File: config.mk
export PLATFORM = asap7
export DESIGN_NAME = swrite_sink_engine
export DESIGN_NICKNAME = d
export VERILOG_FILES = /design/src/rtl/swrite_sink_engine.sv
export SDC_FILE = /design/constraint.sdc
export NUM_CORES = 2
export LEC_CHECK = 0
export ABC_AREA = 0
export BUFFER_PORTS_ARGS = -buffer_cell BUFx2_ASAP7_75t_R
export CAP_MARGIN = 30
export CORE_ASPECT_RATIO = 1.4
export CORE_MARGIN = 2
export CORE_UTILIZATION = 30
export CORNER = TC
export CTS_BUF_LIST = BUFx4_ASAP7_75t_R BUFx8_ASAP7_75t_R BUFx16f_ASAP7_75t_R
export DETAILED_ROUTE_END_ITERATION = 8
export GPL_TIMING_DRIVEN = 0
export PLACE_DENSITY_LB_ADDON = 0.1
export RECOVER_POWER = 50
export SKIP_LAST_GASP = 1
export SYNTH_ARGS = -nofsm -noshare
export SYNTH_HDL_FRONTEND = slang
export SYNTH_SLANG_ARGS = --single-unit
File: constraint.sdc
# times in ps, capacitances in fF
create_clock -name aclk -period 910 [get_ports aclk]
set_input_delay 0 -clock aclk [delete_from_list [all_inputs] [get_ports aclk]]
set_output_delay 0 -clock aclk [all_outputs]
set_load 1 [all_outputs]
File: src/rtl/swrite_sink_engine.sv
// swrite_sink_engine: target-side SRIO request sink. SWRITE payloads are buffered
// and written to memory over AXI in bursts; DOORBELLs latch their info field,
// return a DONE response on tresp and raise a one-cycle irq.
// Ports: aclk/areset (async, active-high); s_axis_treq_* request stream in;
// m_axis_tresp_* response stream out; m_axi_aw*/w*/b* AXI write master;
// swrite_done/db_irq pulses; db_info last doorbell info; err_cnt saturating errors.
// Latency: AW asserted the cycle after payload tlast; IDLE the cycle after B.
// Backpressure: one packet in flight; treq_tready is low while AW/W/B/RESP are busy.
module swrite_sink_engine #(
  parameter int MAX_BURST = 16,  // AXI beats per AW burst (power of 2, <= 32)
  parameter int PKT_BEATS = 32   // payload buffer depth in 64-bit beats
) (
  input  logic        aclk,
  input  logic        areset,
  // SRIO target request stream
  input  logic        s_axis_treq_tvalid,
  output logic        s_axis_treq_tready,
  input  logic [63:0] s_axis_treq_tdata,
  input  logic [7:0]  s_axis_treq_tkeep,
  input  logic        s_axis_treq_tlast,
  // SRIO target response stream
  output logic        m_axis_tresp_tvalid,
  input  logic        m_axis_tresp_tready,
  output logic [63:0] m_axis_tresp_tdata,
  output logic        m_axis_tresp_tlast,
  // AXI write master
  output logic [31:0] m_axi_awaddr,
  output logic [7:0]  m_axi_awlen,
  output logic        m_axi_awvalid,
  input  logic        m_axi_awready,
  output logic [63:0] m_axi_wdata,
  output logic [7:0]  m_axi_wstrb,
  output logic        m_axi_wlast,
  output logic        m_axi_wvalid,
  input  logic        m_axi_wready,
  input  logic [1:0]  m_axi_bresp,
  input  logic        m_axi_bvalid,
  output logic        m_axi_bready,
  // status
  output logic        swrite_done,
  output logic        db_irq,
  output logic [15:0] db_info,
  output logic [7:0]  err_cnt
);

  localparam int CW  = $clog2(PKT_BEATS + 1);                     // beat counter width
  localparam int IW  = (PKT_BEATS > 1) ? $clog2(PKT_BEATS) : 1;   // buffer index width
  localparam logic [7:0] FT_SWRITE   = 8'h60;
  localparam logic [7:0] FT_DOORBELL = 8'hA0;

  typedef enum logic [2:0] {
    S_IDLE,
    S_RECV,
    S_AW,
    S_W,
    S_B,
    S_RESP,
    S_DROP
  } state_t;

  state_t r_state;
  state_t w_state_nxt;

  // latched header
  logic [7:0]  r_tid;
  logic [1:0]  r_prio;
  logic        r_crf;
  logic [31:0] r_addr;
  logic [15:0] r_info;

  // payload bookkeeping
  logic [CW-1:0] r_beat_cnt;   // beats stored in the buffer
  logic [CW-1:0] r_rd_ptr;     // beats already sent on W
  logic [7:0]    r_burst_cnt;  // beat index inside current burst
  logic [7:0]    r_burst_len;  // awlen of current burst
  logic [71:0]   r_buf [PKT_BEATS];

  logic        r_done;
  logic        r_irq;
  logic [15:0] r_db_info;
  logic [7:0]  r_err_cnt;

  // control decode
  logic          w_treq_hs;
  logic          w_aw_hs;
  logic          w_w_hs;
  logic [7:0]    w_ftype;
  logic          w_hdr_ld;
  logic          w_buf_wr;
  logic          w_err_inc;
  logic          w_done_set;
  logic          w_irq_set;
  logic [CW-1:0] w_remain;
  logic [7:0]    w_awlen;
  logic [1:0]    w_prio_rsp;
  logic [71:0]   w_rd_entry;
  logic          w_unused;

  // SRIO payload is big-endian on the wire; AXI memory is little-endian.
  function automatic logic [63:0] f_bswap(input logic [63:0] d);
    logic [63:0] r;
    for (int i = 0; i < 8; i++) begin
      r[8*i +: 8] = d[8*(7-i) +: 8];
    end
    return r;
  endfunction

  function automatic logic [7:0] f_brev(input logic [7:0] k);
    logic [7:0] r;
    for (int i = 0; i < 8; i++) begin
      r[i] = k[7-i];
    end
    return r;
  endfunction

  assign w_ftype   = s_axis_treq_tdata[55:48];
  assign w_treq_hs = s_axis_treq_tvalid && s_axis_treq_tready;
  assign w_aw_hs   = m_axi_awvalid && m_axi_awready;
  assign w_w_hs    = m_axi_wvalid && m_axi_wready;

  // Burst sizing: whatever is left in the buffer, capped at MAX_BURST.
  assign w_remain = r_beat_cnt - r_rd_ptr;
  assign w_awlen  = (w_remain > CW'(MAX_BURST)) ? 8'(MAX_BURST - 1)
                                                : (8'(w_remain) - 8'd1);

  // Response priority is one above the request, saturating at 3.
  assign w_prio_rsp = (r_prio == 2'd3) ? 2'd3 : (r_prio + 2'd1);

  assign w_rd_entry = r_buf[r_rd_ptr[IW-1:0]];

  // Header bits not carried into any decision.
  assign w_unused = ^{s_axis_treq_tdata[47], s_axis_treq_tdata[43:32], r_addr[2:0]};

  // ---------------------------------------------------------------------------
  // FSM next-state and strobes
  // ---------------------------------------------------------------------------
  always_comb begin
    w_state_nxt = r_state;
    w_hdr_ld    = 1'b0;
    w_buf_wr    = 1'b0;
    w_err_inc   = 1'b0;
    w_done_set  = 1'b0;
    w_irq_set   = 1'b0;
    unique case (r_state)
      S_IDLE: begin
        if (w_treq_hs) begin
          w_hdr_ld = 1'b1;
          if (w_ftype == FT_SWRITE) begin
            // a header-only SWRITE carries nothing to write
            w_state_nxt = s_axis_treq_tlast ? S_IDLE : S_RECV;
          end else if (w_ftype == FT_DOORBELL) begin
            w_state_nxt = s_axis_treq_tlast ? S_RESP : S_DROP;
          end else begin
            w_err_inc   = 1'b1;
            // header-only bad packet is already fully consumed
            w_state_nxt = s_axis_treq_tlast ? S_IDLE : S_DROP;
          end
        end
      end
      S_RECV: begin
        if (w_treq_hs) begin
          if (r_beat_cnt == CW'(PKT_BEATS)) begin
            // buffer full and more payload arriving: discard the packet
            w_err_inc   = 1'b1;
            w_state_nxt = s_axis_treq_tlast ? S_IDLE : S_DROP;
          end else begin
            w_buf_wr = 1'b1;
            if (s_axis_treq_tlast) begin
              w_state_nxt = S_AW;
            end
          end
        end
      end
      S_AW: begin
        if (w_aw_hs) begin
          w_state_nxt = S_W;
        end
      end
      S_W: begin
        if (w_w_hs && m_axi_wlast) begin
          w_state_nxt = S_B;
        end
      end
      S_B: begin
        if (m_axi_bvalid) begin
          w_err_inc = (m_axi_bresp != 2'b00);
          if (r_rd_ptr == r_beat_cnt) begin
            w_done_set  = 1'b1;
            w_state_nxt = S_IDLE;
          end else begin
            w_state_nxt = S_AW;
          end
        end
      end
      S_RESP: begin
        if (m_axis_tresp_tready) begin
          w_irq_set   = 1'b1;
          w_state_nxt = S_IDLE;
        end
      end
      S_DROP: begin
        if (w_treq_hs && s_axis_treq_tlast) begin
          w_state_nxt = S_IDLE;
        end
      end
      default: w_state_nxt = S_IDLE;
    endcase
  end

  always_ff @(posedge aclk or posedge areset) begin
    if (areset) begin
      r_state <= S_IDLE;
    end else begin
      r_state <= w_state_nxt;
    end
  end

  // ---------------------------------------------------------------------------
  // Datapath registers
  // ---------------------------------------------------------------------------
  always_ff @(posedge aclk or posedge areset) begin
    if (areset) begin
      r_tid       <= '0;
      r_prio      <= '0;
      r_crf       <= 1'b0;
      r_addr      <= '0;
      r_info      <= '0;
      r_beat_cnt  <= '0;
      r_rd_ptr    <= '0;
      r_burst_cnt <= '0;
      r_burst_len <= '0;
    end else begin
      if (w_hdr_ld) begin
        r_tid      <= s_axis_treq_tdata[63:56];
        r_prio     <= s_axis_treq_tdata[46:45];
        r_crf      <= s_axis_treq_tdata[44];
        r_addr     <= s_axis_treq_tdata[31:0];
        r_info     <= s_axis_treq_tdata[31:16];
        r_beat_cnt <= '0;
        r_rd_ptr   <= '0;
      end else if (w_buf_wr) begin
        r_beat_cnt <= r_beat_cnt + 1'b1;
      end
      if (w_aw_hs) begin
        r_burst_cnt <= '0;
        r_burst_len <= w_awlen;
      end else if (w_w_hs) begin
        r_burst_cnt <= r_burst_cnt + 8'd1;
      end
      if (w_w_hs) begin
        r_rd_ptr <= r_rd_ptr + 1'b1;
      end
    end
  end

  // Payload buffer: storage only, validity is tracked by r_beat_cnt.
  always_ff @(posedge aclk) begin
    if (w_buf_wr) begin
      r_buf[r_beat_cnt[IW-1:0]] <= {f_bswap(s_axis_treq_tdata), f_brev(s_axis_treq_tkeep)};
    end
  end

  always_ff @(posedge aclk or posedge areset) begin
    if (areset) begin
      r_done    <= 1'b0;
      r_irq     <= 1'b0;
      r_db_info <= '0;
      r_err_cnt <= '0;
    end else begin
      r_done <= w_done_set;
      r_irq  <= w_irq_set;
      if (w_irq_set) begin
        r_db_info <= r_info;
      end
      if (w_err_inc && (r_err_cnt != 8'hFF)) begin
        r_err_cnt <= r_err_cnt + 8'd1;
      end
    end
  end

  // ---------------------------------------------------------------------------
  // Outputs
  // ---------------------------------------------------------------------------
  // tready is also gated by areset so it reads 0 while reset is held.
  assign s_axis_treq_tready = !areset &&
                              ((r_state == S_IDLE) || (r_state == S_RECV) || (r_state == S_DROP));

  assign m_axis_tresp_tvalid = (r_state == S_RESP);
  assign m_axis_tresp_tlast  = (r_state == S_RESP);
  assign m_axis_tresp_tdata  = {r_tid, 8'hD0, 1'b0, w_prio_rsp, r_crf, 44'd0};

  assign m_axi_awvalid = (r_state == S_AW);
  assign m_axi_awaddr  = {r_addr[31:3], 3'b000} + 32'({r_rd_ptr, 3'b000});
  assign m_axi_awlen   = w_awlen;

  assign m_axi_wvalid = (r_state == S_W);
  assign m_axi_wdata  = w_rd_entry[71:8];
  assign m_axi_wstrb  = w_rd_entry[7:0];
  assign m_axi_wlast  = (r_burst_cnt == r_burst_len);

  assign m_axi_bready = (r_state == S_B);

  assign swrite_done = r_done;
  assign db_irq      = r_irq;
  assign db_info     = r_db_info;
  assign err_cnt     = r_err_cnt;

endmodule

==> reports/qor.csv <==
metric;value;unit
Total Wirelength;60500;um
# hold bufs at CTS;621;
Reg2Reg Setup Slack;331;ps
cell with the most instances after synthesis;DFFHQNx1;
DRC errors left;0;
DR pass1 iterations;6;
flops & latches, synth;2398;
Hold Violations, Final;0;
Die ar.;5920;um^2
synthesized area;1590;um^2
Reg area;707;um^2
Warnings, synthesis;1;
cell count along the critical path;13;
Area after DPL;1650;um^2
Critical Path Max Stage Delay;96;ps
placed insts;13200;
post-synth top area cell;DFFHQNx1;
hold crit path type;primary input to flip-flop;
Final ANT Viol Nets;0;
crit path max fanout;10;
first-pass GRT wire length;79400;um
via count;119000;
synth cell count leaders;2304 x DFFHQNx1, 2038 x AO21x1, 1431 x OA21x2;
CTS Buf Count;139;
# Max-Cap Violations;0;
run status;completed;
CORE AREA;5280;um^2
Cells after Synth;11900;
worst slew pin tran;247;ps
Bufs and invs on worst path;6;
CTS tree;built;
R2R Path Start;r_beat_cnt[2];
WP data arrival;781;ps
crit path from;r_rd_ptr[1];
Skew-Pair Late Insertion Delay;121;ps
Clock Pin Slew Worst Setup and Hold Paths;18;ps
share of layout cells above drive strength 1;36.4;%
Reg2Reg Capture Point;r_buf[6][13];
cell mode on critical path;BUFx2;
Layout Nets;13100;
Final Max Tran Viols;0;
FFs w/ async S/R, synth;3.92;%
clk sinks;2398;
GRT Resource Usage Total;11.7;%
Site Rows;318;
clk_skew;11.5;ps
Die H;90.3;um
Cell Chain, Critical Path;INVx1, BUFx2, BUFx2, BUFx2, FAx1, MAJx2, MAJx2, MAJx2, AO21x1, BUFx2, OR4x1, XOR2x2, BUFx2;
Static Leak;1740;nW
Worst Setup EP;m_axi_awaddr[16];
achievable frequency;1.28;GHz
Root Buffer;BUFx16f;
CP Class;flip-flop to output port;
PnR worst setup slack;129;ps
multi-input logic area;774;um^2
sequential share of the synthesized area;44.4;%
Synth area leaders;DFFHQNx1 42%, AO21x1 11%, OA21x2 9.2%;
count of input and output buffers;231;
Die W;65.6;um
Post-CTS Setup Bufs;0;
clock buffer depth;4;
TNS Setup;0;ps
Avg WL per Cell;4.30;um
DP HPWL;47800;um
CP endpoint kind;output port;
Pwr Total;11.4;mW
Initial DRC Count;2221;
Req. time, crit path;910;ps
diode count;0;
RSZ-0062 raised after global routing;false;
FF-to-FF path depth;8;
H-Tree Depth;4;
CP max stage cell;DFFASRHQNx1;
Syn Area/Cell;0.134;um^2
CP Launch Type;flip-flop;
Starting Density;30.2;%
Slew HR;22.8;%
final setup fails;0;
synth unique cells;48;
final core utilization;33.0;%
Ports;291;
routed vias/inst;8.48;
top-area cell type share of the netlist area;42.1;%
PD cells;6520;nW/um^2
Layout area overhead;9.47;%
worst slack, placed;281;ps
grt ovf;0;
Final Critical Period;781;ps
largest net degree at the start of global routing;42;
Hold Path Origin;s_axis_treq_tkeep[7];
CP delay by family, top;buffers and inverters;
CTS resizes;0;
Finished Layout Cells;14100;
Top FF cell, synth;DFFHQNx1;
vias in the first global route;102000;
finished layout cell area;1750;um^2
WHS;37.6;ps
gpl congestion;0.615;
Tcrit/Tclk final;85.8;%
VDD IR max;2300;uV
Fillers;24700;
[power breakdown]
group          internal (mW)  switching (mW)
Sequential              3.78           0.270
Clock                   1.31            1.20
Combinational           2.10            2.72
[state kept, by name, indices dropped and copies added, names as in the netlist]
signal	flops
db_info	16
r_crf	1
r_state	3
r_burst_len	5
r_rd_ptr	6
r_beat_cnt	6
r_buf	2304
r_burst_cnt	8
db_irq	1
r_prio	2
err_cnt	8
r_addr	29
r_tid	8
swrite_done	1
[worst min-delay path by stage]
stage	to	slack, ps	depth (start not counted)
floorplan	swrite_done	2	1
global placement	swrite_done	24	2
detailed placement	swrite_done	24	2
CTS	r_buf[18][17]	0.02	9
global route	r_buf[19][16]	26	9
finish	r_buf[19][0]	38	9
[tightest hold or removal path, delay by kind of cell]
family,cells,cell delay [ps]
buffers and inverters,7,141
AOI/OAI and AO/OA,1,17
and+or+nand+nor,1,14
[routing by layer]
layer,track usage [%],wire (um),vias to the layer above
M7,0,0,-
M6,0,2,2
M5,2.29,1740,10
M4,2.22,4480,702
M3,26.4,31800,6398
M2,25.2,22500,69500
M1,-,-,42600
[layout by cell type (no fill, tap or decap), drive strengths merged, types with 3 or more instances in the layout]
| cell type | n |
|---|---|
| XNOR2 | 27 |
| OAI21 | 82 |
| XOR2 | 31 |
| AND2 | 557 |
| OR3 | 37 |
| OR2 | 18 |
| OR5 | 8 |
| AOI21 | 73 |
| NOR2 | 1034 |
| OA21 | 1431 |
| AO21 | 2038 |
| TIELO | 53 |
| DFFHQN | 2304 |
| AOI211 | 72 |
| AO22 | 76 |
| OR4 | 16 |
| OA31 | 6 |
| AND4 | 9 |
| INV | 261 |
| OA211 | 290 |
| NAND2 | 1387 |
| TIEHI | 97 |
| AO31 | 3 |
| AND3 | 313 |
| AO211 | 3 |
| MAJ | 7 |
| DFFASRHQN | 94 |
| BUF | 2334 |
| AO221 | 436 |
| OA22 | 3 |
[final cells by class]
class,count,share of cell area (%)
multi-input cells,7967,44.4
well taps,956,1.60
repair buffers,854,3.57
flip-flops and latches,2398,40.5
tie cells,150,0.376
clock buffers,196,3.17
plain buffers,1284,5.62
inverters,214,0.539
clock inverters,49,0.243
[cells by family after synthesis]
group	Yosys count	synth area share, %
buf+inv	1498	7.01
fa+ha+maj	8	0.0704
flops	2398	44.4
simple gates	3384	18.7
other cells	2	0.00549
xor+xnor	58	0.583
compound gates	4517	29.2
Power figures use the tool's default switching activity.
